File: src/rtl/multicycle_multiplier.sv
// ---------------------------------------------------------------------------
// multicycle_multiplier
//   Iterative RV32M multiplier (MUL / MULH / MULHSU / MULHU). Operands are
//   converted to magnitudes on accept and multiplied with a radix-2
//   shift-add loop, one bit per cycle. The sign is reapplied to the
//   2W-bit product when the loop finishes. The selected half is then
//   registered and presented with a one-cycle Done_o pulse.
//
//   state | meaning
//   ------+----------------------------------------------------------
//   IDLE  | waiting for Start_i; operands are latched on the accept edge
//   BUSY  | one shift-add step per cycle, DATA_WIDTH cycles in total
//   DONE  | Result_o valid and Done_o high for one cycle; Stall_o is low
//
// Ports
//   clk         in   clock, rising edge
//   reset       in   asynchronous, active-high; forces IDLE
//   Start_i     in   multiply request (qualified upstream)
//   Funct3_i    in   00 MUL, 01 MULH, 10 MULHSU, 11 MULHU
//   Rs1_Data_i  in   multiplicand
//   Rs2_Data_i  in   multiplier
//   Result_o    out  selected product half, registered
//   Done_o      out  result valid for writeback (one cycle)
//   Busy_o      out  high while the iteration runs
//   Stall_o     out  holds PC/regfile while a product is being formed
// ---------------------------------------------------------------------------
module multicycle_multiplier #(
    parameter int DATA_WIDTH = 32,
    parameter int CNT_WIDTH  = $clog2(DATA_WIDTH)
) (
    input  logic                  clk,
    input  logic                  reset,
    input  logic                  Start_i,
    input  logic [1:0]            Funct3_i,
    input  logic [DATA_WIDTH-1:0] Rs1_Data_i,
    input  logic [DATA_WIDTH-1:0] Rs2_Data_i,
    output logic [DATA_WIDTH-1:0] Result_o,
    output logic                  Done_o,
    output logic                  Busy_o,
    output logic                  Stall_o
);

    typedef enum logic [1:0] {
        IDLE = 2'd0,
        BUSY = 2'd1,
        DONE = 2'd2
    } state_t;

    state_t state_q, state_d;

    logic [1:0]              funct3_q;
    logic                    neg_q;
    logic [DATA_WIDTH-1:0]   mcand_q;
    logic [DATA_WIDTH-1:0]   mplier_q;
    logic [2*DATA_WIDTH-1:0] prod_q;
    logic [CNT_WIDTH-1:0]    cnt_q;
    logic [DATA_WIDTH-1:0]   result_q;

    logic                    accept;
    logic                    last_step;
    logic                    rs1_neg, rs2_neg;
    logic [DATA_WIDTH-1:0]   rs1_mag, rs2_mag;
    logic [DATA_WIDTH:0]     step_sum;
    logic [2*DATA_WIDTH-1:0] step_prod;
    logic [2*DATA_WIDTH-1:0] final_prod;
    logic [DATA_WIDTH-1:0]   final_res;

    // FSM: state register
    always_ff @(posedge clk or posedge reset) begin
        if (reset) begin
            state_q <= IDLE;
        end else begin
            state_q <= state_d;
        end
    end

    // FSM: next state and outputs
    always_comb begin
        state_d   = state_q;
        accept    = 1'b0;
        last_step = 1'b0;
        Busy_o    = 1'b0;
        Done_o    = 1'b0;
        Stall_o   = 1'b0;
        case (state_q)
            IDLE: begin
                if (Start_i) begin
                    accept  = 1'b1;
                    Stall_o = 1'b1;
                    state_d = BUSY;
                end
            end
            BUSY: begin
                Busy_o  = 1'b1;
                Stall_o = 1'b1;
                if (cnt_q == '0) begin
                    last_step = 1'b1;
                    state_d   = DONE;
                end
            end
            DONE: begin
                // Stall drops here so the PC advances while the result is written back.
                Done_o  = 1'b1;
                state_d = IDLE;
            end
            default: state_d = IDLE;
        endcase
    end

    // Operand conditioning: rs1 is signed for MULH/MULHSU, rs2 only for MULH.
    // Negating -2^(W-1) yields 2^(W-1), which is the correct unsigned magnitude.
    always_comb begin
        rs1_neg = ((Funct3_i == 2'b01) || (Funct3_i == 2'b10)) && Rs1_Data_i[DATA_WIDTH-1];
        rs2_neg = (Funct3_i == 2'b01) && Rs2_Data_i[DATA_WIDTH-1];
        rs1_mag = rs1_neg ? -Rs1_Data_i : Rs1_Data_i;
        rs2_mag = rs2_neg ? -Rs2_Data_i : Rs2_Data_i;
    end

    // One shift-add step. The carry out of the upper-half add is kept and
    // becomes the MSB after the right shift.
    always_comb begin
        step_sum   = {1'b0, prod_q[2*DATA_WIDTH-1:DATA_WIDTH]}
                   + {1'b0, (mplier_q[0] ? mcand_q : {DATA_WIDTH{1'b0}})};
        step_prod  = {step_sum, prod_q[DATA_WIDTH-1:1]};
        final_prod = neg_q ? -step_prod : step_prod;
        final_res  = (funct3_q == 2'b00) ? final_prod[DATA_WIDTH-1:0]
                                         : final_prod[2*DATA_WIDTH-1:DATA_WIDTH];
    end

    always_ff @(posedge clk or posedge reset) begin
        if (reset) begin
            funct3_q <= 2'b00;
            neg_q    <= 1'b0;
            mcand_q  <= '0;
            mplier_q <= '0;
            prod_q   <= '0;
            cnt_q    <= '0;
            result_q <= '0;
        end else begin
            if (accept) begin
                funct3_q <= Funct3_i;
                neg_q    <= rs1_neg ^ rs2_neg;
                mcand_q  <= rs1_mag;
                mplier_q <= rs2_mag;
                prod_q   <= '0;
                cnt_q    <= CNT_WIDTH'(DATA_WIDTH - 1);
            end else if (state_q == BUSY) begin
                prod_q   <= step_prod;
                mplier_q <= mplier_q >> 1;
                if (cnt_q != '0) begin
                    cnt_q <= cnt_q - CNT_WIDTH'(1);
                end
                if (last_step) begin
                    result_q <= final_res;
                end
            end
        end
    end

    assign Result_o = result_q;

endmodule

File: config.mk
export PLATFORM = ihp-sg13g2
export DESIGN_NAME = multicycle_multiplier
export DESIGN_NICKNAME = d
export VERILOG_FILES = /design/src/rtl/multicycle_multiplier.sv
export SDC_FILE = /design/constraint.sdc
export NUM_CORES = 1
export LEC_CHECK = 0
export ABC_CLOCK_PERIOD_IN_PS = 4200
export BUFFER_PORTS_ARGS = -buffer_cell sg13g2_buf_2
export CAP_MARGIN = 5
export CORE_MARGIN = 20
export CORE_UTILIZATION = 62
export DETAILED_ROUTE_END_ITERATION = 8
export PLACE_DENSITY = 0.91
export SYNTH_ARGS = -nofsm -noshare
export SYNTH_HDL_FRONTEND = slang
export SYNTH_SLANG_ARGS = --single-unit
File: constraint.sdc
create_clock -name clk -period 4.2 [get_ports clk]
set_clock_uncertainty 0.15 [all_clocks]
set_input_delay 0.21 -clock clk [delete_from_list [all_inputs] [get_ports clk]]
set_output_delay 0.21 -clock clk [all_outputs]
set_load 0.05 [all_outputs]
==> impl_metrics.yaml, run 1 <==
clock_network:
  cts_setup_buffers: 0
  cts_buffer_depth: 3
  clk_pin_slew_worst_paths_ns: 0.03
  insertion_delay_ns: 0.38
  cts.sinks: 169
  cts_buffers: 49
  htree_levels: 5
  cts_tree: "done"
  root_buffer: "buf_8"
sta:
  slew_viol_final: 0
  setup_viol: 0
  min_period_ns: 3.749
  drv_fanout: 1
  rsz0062_at_grt: "no"
  slew_headroom_pct: 78.96
  fin_ws_ns: 0.4512
  hold_viol_final: 0
  worst_slew_pin_slew_ns: 0.5276
  max_freq_mhz: 266.8
  finalSetupTns_ns: 0
  period_share_pct: 89.26
run:
  maxCapViolCount: 0
placement:
  globalplace.congestion: 0.5372
  dp.cells: 1841
  dp.final_hpwl_um: 38240
  portBuffers: 103
  place_ws_ns: 0.6549
global_route:
  grt_max_degree: 17
  grt_pass1_wl_um: 80590
  grt_pass1_vias: 12486
  antenna_found_initial: 0
  grt.overflow.total: 0
  grt_use_total_pct: 12.01
drt:
  drc_errors: 0
  avgRoutedWirePerCell_um: 26.50
  antenna_left: 0
  wl_metal2_um: 26630
  first_pass_iters: 5
  routed_via_density: 6.773
  drt-initial-drc-count: 961
  routed_wl_um: 52000
  wl_metal4_um: 4627
  vias: 13289
  dr_wl_metal3_um: 20710
critical_path:
  crit_type: "reg2reg"
  crit_slowest_cell: "nand4_1"
  critPathMaxStageDelay_ns: 0.33
  critPathRequiredTime_ns: 4.29
  worstSetupEndpointType: "flop"
  r2r-start: "prod_q[6]$_DFFE_PP0P_"
  cp_max_fo: 8
  path_common_cell: "nand4_1"
  crit_path_start: "prod_q[6]$_DFFE_PP0P_"
  critPathBufInv: 0
  start_kind: "flop"
  crit_family: "simple AND/OR/NAND/NOR gates"
  crit_arrival_ns: 3.84
  cp_cell_sequence: "nor4_1 -> and3_1 -> nand4_1 -> nor4_2 -> nand4_1 -> nor4_2 -> nand4_1 -> or3_1 -> or4_1 -> nor3_2 -> nand3_1 -> o21ai_1 -> xnor2_1 -> o21ai_1"
layout:
  n_fill_cell: 1702
  final_nets: 2024
  layout.area.seq_um2: 8279
  drive_above_1_share_pct: 8.155
  n_antenna_cell: 0
  syn_to_final_growth_pct: 11.49
  multi_input_area_um2: 13060
  instances_no_fill: 1962
  utilization_pct: 70.40
die:
  die_w_um: 236.1
  initial_core_util_pct: 63.14
  tapCellCount: 0
  rows: 51
  die_height_um: 236.1
  dieArea_um2: 55730
  core_area_um2: 37750
  ioPinCount: 104
power:
  p_leak_uw: 0.8935
  powerDensity_nw_per_um2: 380.0
  ir_drop_uv: 7653
status:
  violations: "max-fanout violations"
  status: "finished, violations left"
logic_synthesis:
  synthCells: 1818
  yosysUniqueCellTypes: 32
  ys.flop_type: "dfrbpq_1"
  ys_seq_area_share_pct: 34.74
  synth_nets: 1887
  yosys_warnings: 1
  ys_ff_latch: 169
  syn-mean-instance-area_um2: 13.11
  netlist_area_um2: 23840
min_path:
  worst_hold_startpoint: "Rs2_Data_i[16]"
  hold_path.class: "in2reg"
kinds of logic after synthesis:
group / Yosys count / synth area share, %
compound gates: 477 / 19.69
mux: 16 / 1.218
xor+xnor: 181 / 11.02
simple gates: 630 / 22.85
flops: 169 / 34.74
buf+inv: 345 / 10.48
per-stage QoR:
stage | instance area, µm² | total power (µW) | hold slack, ns
2_1_floorplan | 23840 | 7283 | 0.1123
3_3_place_gp | 24000 | 8008 | 0.1230
3_5_place_dp | 24000 | 8209 | 0.1282
4_1_cts | 26460 | 9994 | 0.01046
5_1_grt | 26580 | 10670 | 0.004686
6_report | 26580 | 10100 | 0.04315
cells in the final DEF, fill, tap and decap left out, drive strengths merged:
cell and instances:
a21o 18, a21oi 100, a221oi 31, a22oi 74, and2 30, and3 12, and4 11, buf 306
dfrbpq 169, dlygate4sd3 63, inv 120, mux2 16, nand2 217, nand2b 40, nand3 43, nand3b 9
nand4 20, nor2 131, nor2b 22, nor3 34, nor4 23, o21ai 254, or2 22, or3 8
or4 8, xnor2 113, xor2 68
worst min-delay path: cells and delay by family:
| family | cells | cell delay (ns) |
|---|---|---|
| compound gates | 4 | 0.25 |
| buf+inv | 1 | 0.08 |
registers in the layout, summed over array words and instances, names as in the netlist:
| signal | count |
|---|---|
| mplier_q | 32 |
| prod_q | 63 |
| cnt_q | 5 |
| neg_q | 1 |
| funct3_q | 2 |
| mcand_q | 32 |
| Result_o | 32 |
| state_q | 2 |
metal layers:
| metal | share of wire [%] | vias to the layer above | track usage (%) |
|---|---|---|---|
| Metal2 | 51 | 6045 | 31.90 |
| Metal3 | 40 | 760 | 16.90 |
| Metal5 | 0.056 | - | 0 |
| Metal4 | 8.9 | 10 | 1.009 |
| Metal1 | - | 6474 | - |
timing repair:
item	4_1_cts	5_1_grt
hold endpoints to repair	49	8
resized for setup	0	0
hold buffers	56	7
final cells by class:
| class | count | share of cell area [%] |
|---|---|---|
| clock buffers | 49 | 5.659 |
| clock inverters | 9 | 0.1843 |
| repair buffers | 320 | 11.59 |
| flip-flops and latches | 169 | 31.15 |
| inverters | 111 | 2.273 |
| multi-input cells | 1304 | 49.14 |
path summary, 6_finish.rpt:
| check | slack, ns | endpoint | depth (start not counted) |
|---|---|---|---|
| worst max-delay path | 0.45 | Result_o[30]$_DFFE_PP0P_ | 14 |
| worst min-delay path | 0.04 | mplier_q[16]$_DFFE_PP0P_ | 5 |
| worst max register to register | 0.45 | Result_o[30]$_DFFE_PP0P_ | 14 |
| worst min register to register | 0.13 | Result_o[5]$_DFFE_PP0P_ | 2 |
| max in group asynchronous | 2.73 | mplier_q[10]$_DFFE_PP0P_ | 7 |
| min in group asynchronous | 0.07 | prod_q[41]$_DFFE_PP0P_ | 2 |
power breakdown:
part,switching [µW],internal (µW)
clock network,535,1140
logic,2960,1790
registers,497,3180
total,3990,6100
cells in the mapped netlist (all sizes together), types with 9 or more instances:
| library cell | count | area share, % |
|---|---|---|
| nand3 | 43 | 1.6 |
| nand2 | 217 | 6.6 |
| a21o | 18 | 0.96 |
| or2 | 22 | 0.84 |
| xor2 | 68 | 4.1 |
| inv | 111 | 2.5 |
| and4 | 11 | 0.67 |
| a21oi | 100 | 3.8 |
| nand4 | 20 | 0.91 |
| mux2 | 16 | 1.2 |
| and2 | 30 | 1.1 |
| buf | 234 | 7.9 |
| nand3b | 9 | 0.48 |
| and3 | 12 | 0.64 |
| a221oi | 31 | 1.9 |
| nor2 | 131 | 4.0 |
| dfrbpq | 169 | 35 |
| nor2b | 22 | 0.84 |
| o21ai | 254 | 9.7 |
| nor3 | 34 | 1.3 |
| nor4 | 23 | 1.3 |
| xnor2 | 113 | 6.9 |
| a22oi | 74 | 3.4 |
| nand2b | 40 | 1.5 |
Note: power is estimated with default switching activity, not from simulation.
==> inputs of run 2 (changes only) <==
--- a/config.mk
+++ b/config.mk
@@ -11,6 +11,7 @@
 export CORE_MARGIN = 20
 export CORE_UTILIZATION = 62
 export DETAILED_ROUTE_END_ITERATION = 8
+export GPL_TIMING_DRIVEN = 0
 export PLACE_DENSITY = 0.91
 export SYNTH_ARGS = -nofsm -noshare
 export SYNTH_HDL_FRONTEND = slang
==> impl_metrics.yaml, run 2 (synthesis results as in run 1) <==
critical_path:
  worstSetupEndpointType: "flop"
  critPathMaxStageDelay_ns: 0.24
  crit_slowest_cell: "dfrbpq_1"
  crit_type: "reg2reg"
  cp_max_fo: 8
  crit_arrival_ns: 4.10
  start_kind: "flop"
  critPathRequiredTime_ns: 4.28
  path_common_cell: "buf_2"
power:
  ir_drop_uv: 13950
  p_sw_uw: 4349
  power_uw: 10770
  powerDensity_nw_per_um2: 383.3
  p_leak_uw: 0.8146
  pwr-share-clk_pct: 15.7
  p_sw_share_pct: 40.36
  intPower_uw: 6425
  share_comb_of_total_power_pct: 53.0
  seqPwrFrac_pct: 31.3
sta:
  min_period_ns: 4.022
  slew_headroom_pct: 77.69
  fin_ws_ns: 0.1781
  drv_fanout: 1
  period_share_pct: 95.76
  worst_slew_pin_slew_ns: 0.5595
  hold_viol_final: 0
  max_freq_mhz: 248.6
  setup_viol: 0
  slew_viol_final: 0
layout:
  final_nets: 2218
  postLayoutCellArea_um2: 28110
  final_common_cell: "buf_1"
  largest_reg_flops: 63
  drive_above_1_share_pct: 9.416
  mostFrequentLayoutCells: "319 x buf_1, 254 x o21ai_1, 217 x nand2_1, 169 x dfrbpq_1, 130 x nor2_1"
  regMostFlops: "prod_q"
  instances_no_fill: 2156
  syn_to_final_growth_pct: 17.94
  n_antenna_cell: 0
placement:
  portBuffers: 94
  placed_area_um2: 25650
  place_ws_ns: -0.6434
  dp.final_hpwl_um: 47280
  globalplace.congestion: 0.5275
  dp.cells: 2044
clock_network:
  htree_levels: 5
  cts_buffers: 49
  cts_tree: "done"
  root_buffer: "buf_8"
  cts.sinks: 169
  cts_buffer_depth: 3
  clk_pin_slew_worst_paths_ns: 0.03
  insertion_delay_ns: 0.38
global_route:
  grt.overflow.total: 0
  antenna_found_initial: 0
  grt_use_total_pct: 14.71
  grt_max_degree: 17
  grt_pass1_vias: 13941
  grt_pass1_wl_um: 96110
drt:
  avgRoutedWirePerCell_um: 28.99
  antenna_left: 0
  first_pass_iters: 5
  drt-initial-drc-count: 1369
  routed_via_density: 6.850
  routed_wl_um: 62500
  vias: 14769
  drc_errors: 0
status:
  violations: "max-fanout violations"
  status: "finished, violations left"
die:
  dieArea_um2: 55730
  die_height_um: 236.1
  tapCellCount: 0
  ioPinCount: 104
  die_w_um: 236.1
  rows: 51
  core_area_um2: 37750
  initial_core_util_pct: 63.14
run:
  maxCapViolCount: 0
min_path:
  hold_path.class: "in2reg"
## run 2: cell count changes in the layout (fill, tap and decap cells not counted), sizes merged
cell / change
buf: +206
dlygate4sd3: -12
## run 2: stage by stage
stage	hold slack [ns]	TNS [ns]	util, %
after floorplan	0.1123	0	-
after global routing	0.0009128	-0.01678	74.47
after global placement	0.1213	-60.58	65.40
after CTS	0.0005965	0	74.29
after detailed placement	0.1259	-6.932	67.94
final	0.04598	0	74.47
## run 2: cell type report
type | instances | area, µm²
Multi-Input combinational cell | 1304 | 13080
Fill cell | 1623 | 9640
Sequential cell | 169 | 8279
Timing Repair Buffer | 280 | 2705
Buffer | 234 | 1894
Clock buffer | 49 | 1504
Inverter | 111 | 604.2
Clock inverter | 9 | 48.99
## run 2: per-layer routing
metal / track usage [%] / up-vias / wire length, µm
Metal3: 21.47 / 1096 / 25700
Metal5: 0.1317 / - / 411
Metal2: 37.43 / 6761 / 29540
Metal1: - / 6882 / -
Metal4: 1.710 / 30 / 6836
## run 2: what timing repair did
item                                    CTS  global route
endpoints found under the setup margin   25            14
hold buffers                             50             1
hold endpoints to repair                 48             1
pin swaps                                 2             5
setup buffers                             2             1
gates resized for setup                   8             8
## run 2: worst max-delay path, delay by kind of cell, from the launching register on
kind            cells  cell delay (ns)
simple gates        3             0.38
xor+xnor            3             0.38
buf+inv            19             2.48
flops               1             0.24
compound gates      2             0.25
## run 2: worst paths after layout
path,start,endpoint,slack [ns],depth (start not counted)
min in group asynchronous,reset,prod_q[63]$_DFFE_PP0P_,0.35,4
min,Rs2_Data_i[7],mplier_q[7]$_DFFE_PP0P_,0.05,5
max,mplier_q[0]$_DFFE_PP0P_,Result_o[30]$_DFFE_PP0P_,0.18,27
max reg2reg,mplier_q[0]$_DFFE_PP0P_,Result_o[30]$_DFFE_PP0P_,0.18,27
max in group asynchronous,reset,Result_o[10]$_DFFE_PP0P_,2.93,7
min reg2reg,Result_o[5]$_DFFE_PP0P_,Result_o[5]$_DFFE_PP0P_,0.13,2
## run 2: power groups by stage
stage                     Sequential (µW)  Combinational (µW)  Clock, µW
after global placement               3390                4950          0
after floorplan                      3550                3730          0
final                                3370                5710       1690
after CTS                            3370                5520       1690
after detailed placement             3380                5390          0
after global routing                 3410                6140       1770
==> inputs of run 3 (changes only) <==
--- a/config.mk
+++ b/config.mk
@@ -8,6 +8,7 @@
 export ABC_CLOCK_PERIOD_IN_PS = 4200
 export BUFFER_PORTS_ARGS = -buffer_cell sg13g2_buf_2
 export CAP_MARGIN = 5
+export CORE_ASPECT_RATIO = 0.7
 export CORE_MARGIN = 20
 export CORE_UTILIZATION = 62
 export DETAILED_ROUTE_END_ITERATION = 8
==> impl_metrics.yaml, run 3 (synthesis results as in run 1) <==
die:
  initial_core_util_pct: 64.23
  core_area_um2: 37110
  die_height_um: 204.1
  ioPinCount: 104
  dieArea_um2: 55980
  tapCellCount: 0
  die_w_um: 274.4
  rows: 42
layout:
  n_fill_cell: 1485
  drive_above_1_share_pct: 9.449
  instances_no_fill: 2159
  largest_reg_flops: 63
  n_antenna_cell: 0
  final_nets: 2221
  syn_to_final_growth_pct: 17.93
  mostFrequentLayoutCells: "323 x buf_1, 254 x o21ai_1, 217 x nand2_1, 169 x dfrbpq_1, 130 x nor2_1"
  final_common_cell: "buf_1"
  regMostFlops: "prod_q"
placement:
  portBuffers: 94
  dp.cells: 2044
  dp.final_hpwl_um: 49100
  globalplace.congestion: 0.5447
clock_network:
  root_buffer: "buf_8"
  cts_buffers: 49
  insertion_delay_ns: 0.38
  cts_buffer_depth: 3
  cts.sinks: 169
  cts_tree: "done"
  htree_levels: 5
  clk_pin_slew_worst_paths_ns: 0.03
sta:
  setup_viol: 0
  hold_viol_final: 0
  min_period_ns: 4.073
  period_share_pct: 96.98
  drv_fanout: 1
  slew_viol_final: 0
  worst_slew_pin_slew_ns: 0.4906
  max_freq_mhz: 245.5
  slew_headroom_pct: 80.43
  finalSetupTns_ns: 0
power:
  p_leak_uw: 0.7932
  powerDensity_nw_per_um2: 389.6
  ir_drop_uv: 9360
critical_path:
  r2r_slack_ns: 0.13
  critPathRequiredTime_ns: 4.29
  crit_type: "reg2reg"
  crit_family: "buffers and inverters"
  critPathBufInv: 20
  cp_max_fo: 8
  start_kind: "flop"
  critPathMaxStageDelay_ns: 0.20
  crit_arrival_ns: 4.17
  worstSetupEndpointType: "flop"
  crit_slowest_cell: "dfrbpq_1"
  path_common_cell: "buf_2"
global_route:
  grt_max_degree: 17
  grt.overflow.total: 0
  antenna_found_initial: 0
  grt_pass1_wl_um: 100300
  grt_pass1_vias: 14111
  grt_use_total_pct: 15.17
drt:
  vias: 15178
  avgRoutedWirePerCell_um: 30.90
  routed_via_density: 7.030
  antenna_left: 0
  first_pass_iters: 5
  drt-initial-drc-count: 1433
  routed_wl_um: 66720
  drc_errors: 0
run:
  maxCapViolCount: 0
status:
  status: "finished, violations left"
  violations: "max-fanout violations"
min_path:
  hold_path.class: "in2reg"
-- run 3: changes by cell type in the layout (fill, tap and decap cells not counted) --
cell and delta:
buf_4 -2, nor4_1 -1, nor3_2 -1, buf_1 +4
buf_2 +3, nor4_2 +1, dlygate4sd3_1 -2, nor3_1 +1
-- run 3: worst min-delay path, stage by stage --
cell and delay, ns:
buf_2 0.06, xnor2_1 0.08, nand2_1 0.06, o21ai_1 0.05
a21oi_1 0.06
-- run 3: final timing paths --
path,from,endpoint,cells past startpoint
worst max-delay path,mplier_q[0]$_DFFE_PP0P_,Result_o[0]$_DFFE_PP0P_,28
worst min-delay path,Rs2_Data_i[4],mplier_q[4]$_DFFE_PP0P_,5
worst max register to register,mplier_q[0]$_DFFE_PP0P_,Result_o[0]$_DFFE_PP0P_,28
worst min register to register,Result_o[17]$_DFFE_PP0P_,Result_o[17]$_DFFE_PP0P_,2
max in group asynchronous,reset,mcand_q[3]$_DFFE_PP0P_,6
min in group asynchronous,reset,prod_q[29]$_DFFE_PP0P_,4
-- run 3: what timing repair did --
item | CTS | global route
pin swaps | 1 | 5
gates resized for setup | 8 | 7
hold buffers | 49 | 0
endpoints found under the setup margin | 23 | 14
hold endpoints to repair | 46 | 0
setup buffers | 0 | 8
-- run 3: area by class of cell --
class	count	area (µm²)	area share [%]
buffer	234	1896	6.745
clock buffer	49	1504	5.350
inverter	111	604.2	2.149
clock inverter	9	48.99	0.1743
timing repair buffer	283	2698	9.597
sequential	169	8279	29.45
multi-input combinational	1304	13080	46.53
-- run 3: through the flow --
step / power [µW] / utilization [%] / cell area, µm² / setup slack (ns) / hold WS [ns]
5_1_grt: 11410 / 75.75 / 28110 / -0.008148 / 0.01522
2_1_floorplan: 7283 / - / 23840 / 0.7589 / 0.1123
3_3_place_gp: 8353 / 66.53 / 24690 / -0.3896 / 0.1225
4_1_cts: 10610 / 75.50 / 28020 / 0.004226 / 0.008961
6_report: 10950 / 75.75 / 28110 / 0.1270 / 0.02964
3_5_place_dp: 8772 / 69.11 / 25650 / -0.5953 / 0.1270
-- run 3: metal layers --
| layer | GRT usage [%] | routed length (µm) | vias up |
|---|---|---|---|
| Metal1 | - | - | 6884 |
| Metal2 | 36.21 | 29190 | 6927 |
| Metal3 | 24.24 | 29290 | 1315 |
| Metal4 | 1.307 | 7551 | 52 |
| Metal5 | 0.3285 | 688 | - |
-- run 3: where the power goes --
part / internal, µW / total, µW / switching (µW)
logic: 2130 / 5850 / 3730
clock network: 1140 / 1720 / 585
registers: 3170 / 3380 / 203
